File: config.mk
export PLATFORM = ihp-sg13g2
export DESIGN_NAME = rv_rr_arbiter
export DESIGN_NICKNAME = d
export VERILOG_FILES = /design/src/rtl/rv_arb_pkg.sv /design/src/rtl/rv_rr_arbiter_rr_pick.sv /design/src/rtl/rv_rr_arbiter.sv
export SDC_FILE = /design/constraint.sdc
export NUM_CORES = 1
export LEC_CHECK = 0
export BUFFER_PORTS_ARGS = -buffer_cell sg13g2_buf_2
export CORE_MARGIN = 20
export CORE_UTILIZATION = 52
export CTS_CLUSTER_DIAMETER = 60
export DETAILED_ROUTE_END_ITERATION = 7
export PLACE_DENSITY = 0.88
export SLEW_MARGIN = 20
export SYNTH_ARGS = -nofsm -noshare
export SYNTH_HDL_FRONTEND = slang
export SYNTH_SLANG_ARGS = --single-unit
export TNS_END_PERCENT = 10
File: constraint.sdc
create_clock -name clk -period 3.15 [get_ports clk]
set_input_delay 0 -clock clk [delete_from_list [all_inputs] [get_ports clk]]
set_output_delay 0 -clock clk [all_outputs]
set_load 0.005 [all_outputs]
File: src/rtl/rv_arb_pkg.sv
// Shared definitions for the ready/valid round-robin arbiter and related schedulers.
// Holds the arbiter state encoding and the wrap-around index helper.
package rv_arb_pkg;

  typedef enum logic {
    ARB_IDLE  = 1'b0,
    ARB_GRANT = 1'b1
  } arb_state_e;

  // Wrap explicitly at n-1 so non-power-of-two requester counts rotate correctly.
  function automatic int unsigned rr_next_idx(input int unsigned ptr, input int unsigned n);
    return (ptr >= n - 1) ? 32'd0 : ptr + 32'd1;
  endfunction

endpackage

File: src/rtl/rv_rr_arbiter_rr_pick.sv
// Rotating priority encoder: returns the first set request at or after ptr,
// scanning upward with wrap. Purely combinational.
module rr_pick
  import rv_arb_pkg::*;
#(
  parameter int NUM_REQ = 4,
  parameter int IDX_W   = $clog2(NUM_REQ)
) (
  input  logic [NUM_REQ-1:0] req,
  input  logic [IDX_W-1:0]   ptr,
  output logic               found,
  output logic [IDX_W-1:0]   idx
);

  logic [IDX_W-1:0] k;

  always_comb begin
    found = 1'b0;
    idx   = '0;
    k     = ptr;
    for (int i = 0; i < NUM_REQ; i++) begin
      if (!found && req[k]) begin
        found = 1'b1;
        idx   = k;
      end
      k = IDX_W'(rr_next_idx(32'(k), NUM_REQ));
    end
  end

endmodule

File: src/rtl/rv_rr_arbiter.sv
// Round-robin ready/valid arbiter with burst locking feeding one registered egress stage.
// A grant lasts until the requester's last beat or MAX_BURST accepted beats.
module rv_rr_arbiter
  import rv_arb_pkg::*;
#(
  parameter int NUM_REQ   = 4,
  parameter int DATA_W    = 8,
  parameter int MAX_BURST = 4,
  parameter int IDX_W     = $clog2(NUM_REQ)
) (
  input  logic                        clk,
  input  logic                        rst,
  input  logic [NUM_REQ-1:0]          req_valid,
  output logic [NUM_REQ-1:0]          req_ready,
  input  logic [NUM_REQ*DATA_W-1:0]   req_data,
  input  logic [NUM_REQ-1:0]          req_last,
  output logic                        e_valid,
  input  logic                        e_ready,
  output logic [DATA_W-1:0]           e_data,
  output logic                        e_last,
  output logic [IDX_W-1:0]            e_src,
  output logic                        busy
);

  localparam int CNT_W = (MAX_BURST > 0) ? $clog2(MAX_BURST + 1) : 1;

  arb_state_e         state_q, state_d;
  logic [IDX_W-1:0]   ptr_q, ptr_d;
  logic [IDX_W-1:0]   gnt_q, gnt_d;
  logic [CNT_W-1:0]   beat_cnt_q, beat_cnt_d;
  logic               e_valid_q, e_valid_d;
  logic [DATA_W-1:0]  e_data_q, e_data_d;
  logic               e_last_q, e_last_d;
  logic [IDX_W-1:0]   e_src_q, e_src_d;

  logic               load_en;
  logic               accept;
  logic               burst_done;
  logic [CNT_W:0]     cnt_inc;
  logic               pick_found;
  logic [IDX_W-1:0]   pick_idx;
  logic [DATA_W-1:0]  data_arr [NUM_REQ];

  for (genvar g = 0; g < NUM_REQ; g++) begin : g_unpack
    assign data_arr[g] = req_data[g*DATA_W +: DATA_W];
  end

  rr_pick #(
    .NUM_REQ (NUM_REQ),
    .IDX_W   (IDX_W)
  ) u_pick (
    .req   (req_valid),
    .ptr   (ptr_q),
    .found (pick_found),
    .idx   (pick_idx)
  );

  // The egress slot can take a new beat when empty or draining this cycle.
  assign load_en    = !e_valid_q || e_ready;
  assign cnt_inc    = {1'b0, beat_cnt_q} + (CNT_W+1)'(1);
  assign burst_done = (MAX_BURST != 0) && (cnt_inc == (CNT_W+1)'(MAX_BURST));

  always_comb begin
    state_d    = state_q;
    ptr_d      = ptr_q;
    gnt_d      = gnt_q;
    beat_cnt_d = beat_cnt_q;
    e_valid_d  = e_valid_q;
    e_data_d   = e_data_q;
    e_last_d   = e_last_q;
    e_src_d    = e_src_q;
    req_ready  = '0;
    accept     = 1'b0;

    case (state_q)
      ARB_IDLE: begin
        if (load_en && pick_found) begin
          gnt_d      = pick_idx;
          beat_cnt_d = '0;
          state_d    = ARB_GRANT;
        end
      end
      ARB_GRANT: begin
        req_ready[gnt_q] = load_en;
        accept           = load_en && req_valid[gnt_q];
        if (accept) begin
          beat_cnt_d = cnt_inc[CNT_W-1:0];
          if (req_last[gnt_q] || burst_done) begin
            state_d = ARB_IDLE;
            ptr_d   = IDX_W'(rr_next_idx(32'(gnt_q), NUM_REQ));
          end
        end
      end
      default: state_d = ARB_IDLE;
    endcase

    // A valid gap in the granted requester empties the slot rather than stalling it.
    if (load_en) begin
      e_valid_d = accept;
      if (accept) begin
        e_data_d = data_arr[gnt_q];
        e_last_d = req_last[gnt_q];
        e_src_d  = gnt_q;
      end
    end
  end

  always_ff @(posedge clk or posedge rst) begin
    if (rst) begin
      state_q    <= ARB_IDLE;
      ptr_q      <= '0;
      gnt_q      <= '0;
      beat_cnt_q <= '0;
      e_valid_q  <= 1'b0;
      e_data_q   <= '0;
      e_last_q   <= 1'b0;
      e_src_q    <= '0;
    end else begin
      state_q    <= state_d;
      ptr_q      <= ptr_d;
      gnt_q      <= gnt_d;
      beat_cnt_q <= beat_cnt_d;
      e_valid_q  <= e_valid_d;
      e_data_q   <= e_data_d;
      e_last_q   <= e_last_d;
      e_src_q    <= e_src_d;
    end
  end

  assign e_valid = e_valid_q;
  assign e_data  = e_data_q;
  assign e_last  = e_last_q;
  assign e_src   = e_src_q;
  assign busy    = (state_q == ARB_GRANT);

endmodule
==> impl_metrics.json, run 1 <==
{
  "slew_headroom": 0.834,
  "dp_cells": 163,
  "endpoint_kind": "flop",
  "worst_pin_slew_ps": 417,
  "via_per_inst": 6.15,
  "dieArea_um2": 10900,
  "start_kind": "flop",
  "leakage_nw": 92.3,
  "cp_max_fo": 8,
  "syn_area_um2": 2140,
  "antenna_found_initial": 0,
  "diodes": 0,
  "areaGrowthSynthToFinish_pct": 25.4,
  "power_density_nw_per_um2": 419,
  "peakVddDrop_uv": 4400,
  "drc": 0,
  "setup_tns_ps": 0,
  "crit_type": "flop to flop",
  "seq_power_share": 0.510,
  "grt_overflow": 0,
  "run_status": "finished clean",
  "cts_tree": "built",
  "nFillCells": 183,
  "die_h_um": 104,
  "wl_metal2_um": 2770,
  "taps": 0,
  "synth.distinct_cells": 24,
  "p_comb_frac": 0.417,
  "setup_viol": 0,
  "stdcell_count": 168,
  "grt_max_degree": 9,
  "clockPowerShare": 0.073,
  "vias": 1034,
  "grt_pass1_vias": 1064,
  "drtIter0Drc": 63,
  "cp_top_family": "multiplexers",
  "synth-seq-area-share": 0.457,
  "fmax_ghz": 0.753,
  "synth.avg_cell_area_um2": 20.8,
  "final_hold_viol_count": 0,
  "globalplace.congestion": 0.616,
  "row_count": 16,
  "dr_wl_metal3_um": 2470,
  "worst_ep_arrival_time_ps": 1400,
  "place_ws_ps": 1830,
  "dr_wl_metal4_um": 94,
  "post-route-min-period_ps": 1330,
  "switchingPower_mw": 0.302,
  "slowest_delay_ps": 310,
  "dr.pass1.iters": 4,
  "postCtsSetupBuffers": 0,
  "synth-seq-cells": 20,
  "grt_pass1_wl_um": 7960,
  "ant_nets": 0,
  "ioPinCount": 60,
  "finalPower_mw": 1.13,
  "slew_viol_final": 0,
  "cts.sinks": 20,
  "clockBufferDepth": 2,
  "cts_buffers": 5,
  "core-area_um2": 3860,
  "clock_latency_ps": 190,
  "intPower_mw": 0.823,
  "ctsHoldBuffers": 0,
  "wl_um": 5330,
  "yosys_warnings": 1,
  "htree_levels": 2,
  "path_buf_inv": 2,
  "dpl.hpwl_um": 4430,
  "final_cell_mix": "64 x buf_2, 20 x dfrbpq_1, 11 x mux2_1",
  "synth_nets": 146,
  "final_common_cell": "buf_2",
  "rsz0062_at_grt": "false",
  "clockRootBuffer": "buf_2",
  "drv_fanout": 0,
  "maxCapViolCount": 0,
  "slowest_stage": "dfrbpq_1",
  "die_w_um": 104,
  "final_layout_size_suffix_gt1_frac": 0.387,
  "grt_usage": 0.0694,
  "period_share": 0.422,
  "synthCells": 103,
  "fin_ws_ps": 1820,
  "io_buffers": 59,
  "min_path_type": "input pin to flop",
  "start_util": 0.555,
  "wl_per_cell_um": 31.7,
  "final_core_util": 0.696,
  "final_nets": 213,
  "clk_pin_slew_ps": 60,
  "skew_ps": 6.42,
  "worstPathRequired_ps": 3220,
  "swShare": 0.269,
  "cts_resized": 0,
  "path_common_cell": "buf_1",
  "cp_cell_sequence": "mux4_1, nand3_1, buf_1, buf_1, mux2_1"
}
## worst paths after layout
| kind | cells after the start | to | startpoint | slack [ps] |
|---|---|---|---|---|
| max | 5 | e_data[4] | gnt_q[0] | 1820 |
| min in group asynchronous | 2 | ptr_q[0] | rst | 120 |
| max in group asynchronous | 3 | e_data[0] | rst | 2730 |
| max reg2reg | 5 | e_data[4] | gnt_q[0] | 1820 |
| min | 3 | gnt_q[1] | req_valid[3] | 40 |
| min reg2reg | 2 | e_src[0] | e_src[0] | 290 |
## metrics by stage
stage          area [um2]  hold slack, ps
6_report             2690            43.0
5_1_grt              2690            31.7
4_1_cts              2690            40.3
3_5_place_dp         2640             237
3_3_place_gp         2640             230
2_1_floorplan        2140             126
## kinds of logic (layout without fill, tap and decap cells)
| group | Yosys count | after routing | share of synthesized area |
|---|---|---|---|
| and+or+nand+nor | 36 | 36 | 0.148 |
| muxes | 21 | 21 | 0.271 |
| DFF | 20 | 20 | 0.457 |
| AOI/OAI and AO/OA | 14 | 14 | 0.0635 |
| buffers and inverters | 11 | 76 | 0.0533 |
| xor gates and xnor gates | 1 | 1 | 0.00677 |
## flip-flops by register name, summed over array words and instances, names as in the netlist
| signal | flops |
|---|---|
| beat_cnt_q | 3 |
| busy | 1 |
| e_data | 8 |
| e_last | 1 |
| e_src | 2 |
| e_valid | 1 |
| gnt_q | 2 |
| ptr_q | 2 |
## layer usage
| layer | part of all wire | vias up | track usage |
|---|---|---|---|
| Metal1 | - | 529 | - |
| Metal3 | 0.46 | 20 | 0.105 |
| Metal5 | 0 | - | 0 |
| Metal4 | 0.018 | 0 | 0 |
| Metal2 | 0.52 | 485 | 0.183 |
## cell usage after synthesis (all sizes together)
library cell / n / share of area
a21o: 1 / 0.0059
buf: 6 / 0.041
mux2: 11 / 0.093
nor2b: 3 / 0.013
xor2: 1 / 0.0068
inv: 5 / 0.013
nand3b: 2 / 0.012
or2: 2 / 0.0085
dfrbpq: 20 / 0.46
nand2b: 7 / 0.030
mux4: 10 / 0.18
nor3: 3 / 0.013
nand4: 2 / 0.010
nor2: 6 / 0.020
nand2: 6 / 0.020
a21oi: 5 / 0.024
nor4: 1 / 0.0051
o21ai: 8 / 0.034
and2: 1 / 0.0042
nand3: 3 / 0.013
## power by group through the flow
stage | Sequential [mW] | Combinational, mW | Clock (mW)
global placement | 0.573 | 0.449 | 0
global route | 0.585 | 0.506 | 0.0914
detailed placement | 0.576 | 0.469 | 0
CTS | 0.573 | 0.473 | 0.0824
floorplan | 0.552 | 0.358 | 0
finish | 0.574 | 0.470 | 0.0825
## worst min-delay path: stages
cell and delay (ps):
buf_2 90, a21oi_1 50, o21ai_1 60
## final cells by class
| type | instances | area, um2 | share of cell area |
|---|---|---|---|
| Timing Repair Buffer | 66 | 586 | 0.218 |
| Sequential cell | 20 | 980 | 0.365 |
| Clock buffer | 5 | 45.4 | 0.0169 |
| Inverter | 5 | 27.2 | 0.0101 |
| Multi-Input combinational cell | 72 | 1050 | 0.390 |
Note: power is estimated with default switching activity, not from simulation.
==> run 2, diff against run 1 <==
CORE_UTILIZATION = 43   (was 52)
PLACE_DENSITY = 0.77   (was 0.88)
clock period = 1.1 ns   (was 3.15 ns; I/O delays follow)
==> impl_metrics.json, run 2 (synthesis results as in run 1) <==
{
  "run_status": "finished clean",
  "ctsHoldBuffers": 0,
  "globalplace.congestion": 0.575,
  "fmax_ghz": 0.946,
  "final_cell_mix": "65 x buf_2, 19 x dfrbpq_1, 11 x mux2_1",
  "cp_cell_sequence": "mux4_1, nand3_1, buf_2, a21oi_2, mux2_1",
  "min_path_type": "input pin to flop",
  "core-area_um2": 4500,
  "crit_type": "flop to flop",
  "slowest_delay_ps": 210,
  "clock_latency_ps": 190,
  "reg2regPathDepth": 5,
  "slew_headroom": 0.914,
  "grt_usage": 0.0628,
  "crit_cells": 5,
  "dieArea_um2": 12200,
  "cp_max_fo": 3,
  "clk_pin_slew_ps": 40,
  "power_density_nw_per_um2": 1210,
  "cts_tree": "built",
  "grt_overflow": 0,
  "path_buf_inv": 1,
  "start_util": 0.476,
  "setup_tns_ps": 0,
  "peakVddDrop_uv": 12300,
  "grt_pass1_vias": 1128,
  "clockRootBuffer": "buf_4",
  "slew_viol_final": 0,
  "worstHoldPathCells": 3,
  "setup_viol": 0,
  "taps": 0,
  "worst_pin_slew_ps": 215,
  "dr_wl_metal4_um": 118,
  "die_w_um": 111,
  "postPlaceCellArea_um2": 2700,
  "post-route-min-period_ps": 1060,
  "slowest_stage": "mux4_1",
  "skew_ps": 2.71,
  "cts_buffers": 5,
  "wl_metal2_um": 2590,
  "largest_reg_flops": 8,
  "io_buffers": 59,
  "ioPinCount": 60,
  "htree_levels": 2,
  "worstPathRequired_ps": 1170,
  "via_per_inst": 5.94,
  "diodes": 0,
  "wl_per_cell_um": 30.3,
  "drtIter0Drc": 110,
  "final_hold_viol_count": 0,
  "fin_area_um2": 2800,
  "dpl.hpwl_um": 4620,
  "cp_top_family": "multiplexers",
  "die_h_um": 111,
  "worst_ep_arrival_time_ps": 1130,
  "maxCapViolCount": 0,
  "final_nets": 222,
  "final_common_cell": "buf_2",
  "dr.pass1.iters": 4,
  "start_kind": "flop",
  "grt_pass1_wl_um": 8190,
  "antenna_found_initial": 0,
  "drc": 0,
  "ant_nets": 0,
  "cts.sinks": 20,
  "dr_wl_metal3_um": 2650,
  "row_count": 17,
  "drv_fanout": 0,
  "wl_um": 5360,
  "period_share": 0.961,
  "areaGrowthSynthToFinish_pct": 30.7,
  "vias": 1051,
  "clockBufferDepth": 2,
  "endpoint_kind": "flop",
  "leakage_nw": 126,
  "final_layout_size_suffix_gt1_frac": 0.418,
  "grt_max_degree": 9
}
## run 2: changes by cell type in the layout (fill, tap and decap cells not counted)
cell / delta
dfrbpq_2: +1
buf_1: +2
dfrbpq_1: -1
buf_2: +1
inv_1: -1
inv_2: +1
buf_4: +6
## run 2: timing repair
item                                    CTS  global route
endpoints found under the setup margin    4            10
pin swaps                                 0             1
gates resized for setup                   4             4
setup buffers                             0             1
## run 2: per-stage QoR
step	instances	utilization	total power, mW	hold slack [ps]	worst slack [ps]
global route	177	0.622	3.58	61.3	-20.5
finish	177	0.622	3.39	52.1	43.1
global placement	171	0.600	2.98	240	87.7
floorplan	103	-	2.61	126	67.7
detailed placement	171	0.600	3.04	239	-14.8
CTS	176	0.618	3.38	47.7	16.5
## run 2: report_power, final
group	internal, mW	switching [mW]
Clock	0.167	0.156
Sequential	1.46	0.141
Combinational	0.870	0.594
## run 2: final timing paths
| kind | startpoint | endpoint | slack [ps] |
|---|---|---|---|
| worst max-delay path | gnt_q[0] | ptr_q[0] | 40 |
| worst min-delay path | req_valid[3] | gnt_q[1] | 50 |
| worst max register to register | gnt_q[0] | ptr_q[0] | 40 |
| worst min register to register | e_last | e_last | 290 |
| max in group asynchronous | rst | e_data[3] | 660 |
| min in group asynchronous | rst | e_data[2] | 150 |
## run 2: final cells by class
cell class / instances / area, um2
Timing Repair Buffer: 75 / 670
Clock buffer: 5 / 72.6
Multi-Input combinational cell: 72 / 1050
Inverter: 5 / 29.0
Sequential cell: 20 / 982
Fill cell: 230 / 1700
## run 2: per-layer routing
layer | vias to the layer above | share of wire | global-route usage
Metal1 | 549 | - | -
Metal2 | 474 | 0.48 | 0.155
Metal3 | 28 | 0.49 | 0.103
Metal4 | 0 | 0.022 | 0
Metal5 | - | 0 | 0
## run 2: tightest hold or removal path: cells and delay by family
family / cells / cell delay, ps
AOI/OAI and AO/OA: 2 / 120
buffers and inverters: 1 / 80
==> run 3, diff against run 2 <==
RECOVER_POWER = 25   (was default)
==> impl_metrics.json, run 3 (synthesis results as in run 1) <==
{
  "antenna_found_initial": 0,
  "switchingPower_mw": 0.890,
  "via_per_inst": 5.92,
  "die_h_um": 111,
  "dr.pass1.iters": 4,
  "wl_per_cell_um": 30.3,
  "run_status": "finished clean",
  "clockRootBuffer": "buf_4",
  "wl_metal2_um": 2600,
  "final_layout_size_suffix_gt1_frac": 0.412,
  "drc": 0,
  "cp_max_fo": 3,
  "nFillCells": 231,
  "grt_overflow": 0,
  "min_path_type": "input pin to flop",
  "cts_buffers": 5,
  "slowest_delay_ps": 210,
  "power_density_nw_per_um2": 1210,
  "peakVddDrop_uv": 12300,
  "stdcell_count": 177,
  "reg2reg_slack_ps": 40,
  "fmax_ghz": 0.947,
  "grt_usage": 0.0628,
  "clockBufferDepth": 2,
  "die_w_um": 111,
  "skew_ps": 2.71,
  "diodes": 0,
  "slowest_stage": "mux4_1",
  "grt_pass1_vias": 1128,
  "final_common_cell": "buf_2",
  "dr_wl_metal4_um": 118,
  "cp_cell_sequence": "mux4_1, nand3_1, buf_2, a21oi_2, mux2_1",
  "fin_ws_ps": 43.7,
  "swShare": 0.263,
  "dieArea_um2": 12200,
  "slew_viol_final": 0,
  "intPower_mw": 2.50,
  "period_share": 0.960,
  "ioPinCount": 60,
  "worst_ep_arrival_time_ps": 1130,
  "dpl.hpwl_um": 4620,
  "taps": 0,
  "cts_tree": "built",
  "leakage_nw": 126,
  "row_count": 17,
  "core-area_um2": 4500,
  "grt_pass1_wl_um": 8190,
  "io_buffers": 59,
  "p_comb_frac": 0.431,
  "worst_pin_slew_ps": 215,
  "clock_latency_ps": 190,
  "place_ws_ps": -14.8,
  "wl_um": 5360,
  "globalplace.congestion": 0.575,
  "grt_max_degree": 9,
  "clockPowerShare": 0.095,
  "htree_levels": 2,
  "largest_reg_flops": 8,
  "post-route-min-period_ps": 1060,
  "final_hold_viol_count": 0,
  "path_buf_inv": 1,
  "crit_type": "flop to flop",
  "vias": 1048,
  "start_kind": "flop",
  "final_nets": 222,
  "start_util": 0.476,
  "cp_top_family": "multiplexers",
  "areaGrowthSynthToFinish_pct": 30.7,
  "slew_headroom": 0.914,
  "endpoint_kind": "flop",
  "setup_viol": 0,
  "maxCapViolCount": 0,
  "dr_wl_metal3_um": 2640,
  "dp_cells": 171,
  "drv_fanout": 0,
  "drtIter0Drc": 110,
  "worstPathRequired_ps": 1170,
  "clk_pin_slew_ps": 40,
  "final_cell_mix": "64 x buf_2, 19 x dfrbpq_1, 11 x mux2_1",
  "seq_power_share": 0.473,
  "ant_nets": 0,
  "cts.sinks": 20
}
-- run 3: changes by cell type in the layout (fill, tap and decap cells not counted) --
cell   before  now
buf_1       9   10
buf_2      65   64
-- run 3: worst paths after layout --
path                               from        end  cells past startpoint
max                            gnt_q[0]   ptr_q[0]                      5
min                        req_valid[3]   gnt_q[1]                      3
max reg2reg                    gnt_q[0]   ptr_q[0]                      5
min reg2reg                      e_last     e_last                      2
max in group asynchronous           rst  e_data[3]                      3
min in group asynchronous           rst  e_data[2]                      2
-- run 3: worst register-to-register path: stages, from the launching register on --
cell	delay (ps)
dfrbpq_2	190
mux4_1	210
nand3_1	140
buf_2	120
a21oi_2	100
mux2_1	180
-- run 3: stage by stage --
step,hold slack (ps),power [mW],setup TNS [ps],utilization,area (um2)
2_1_floorplan,126,2.61,0,-,2140
3_3_place_gp,240,2.98,0,0.600,2700
3_5_place_dp,239,3.04,-14.8,0.600,2700
4_1_cts,47.7,3.38,0,0.618,2780
5_1_grt,61.3,3.57,-40.9,0.622,2800
6_report,52.5,3.39,0,0.622,2800
-- run 3: power by group through the flow --
| stage | combinational, mW | clock [mW] | sequential, mW |
|---|---|---|---|
| finish | 1.46 | 0.323 | 1.60 |
| global route | 1.58 | 0.356 | 1.64 |
| CTS | 1.44 | 0.329 | 1.60 |
| detailed placement | 1.44 | 0 | 1.61 |
| global placement | 1.38 | 0 | 1.60 |
| floorplan | 1.03 | 0 | 1.58 |
-- run 3: what timing repair did --
item	CTS	global route
setup endpoints to repair	4	10
hold buffers	0	0
setup buffers	0	1
gates resized for setup	4	4
pin swaps	0	1
-- run 3: routing by layer --
| layer | part of all wire | GRT usage |
|---|---|---|
| Metal5 | 0 | 0 |
| Metal4 | 0.022 | 0 |
| Metal3 | 0.49 | 0.103 |
| Metal2 | 0.48 | 0.155 |
-- run 3: layout make-up --
type,instances,area (um2),share of cell area
flip-flops and latches,20,982,0.351
repair buffers,75,668,0.238
clock buffers,5,72.6,0.0259
multi-input cells,72,1050,0.375
inverters,5,29.0,0.0104
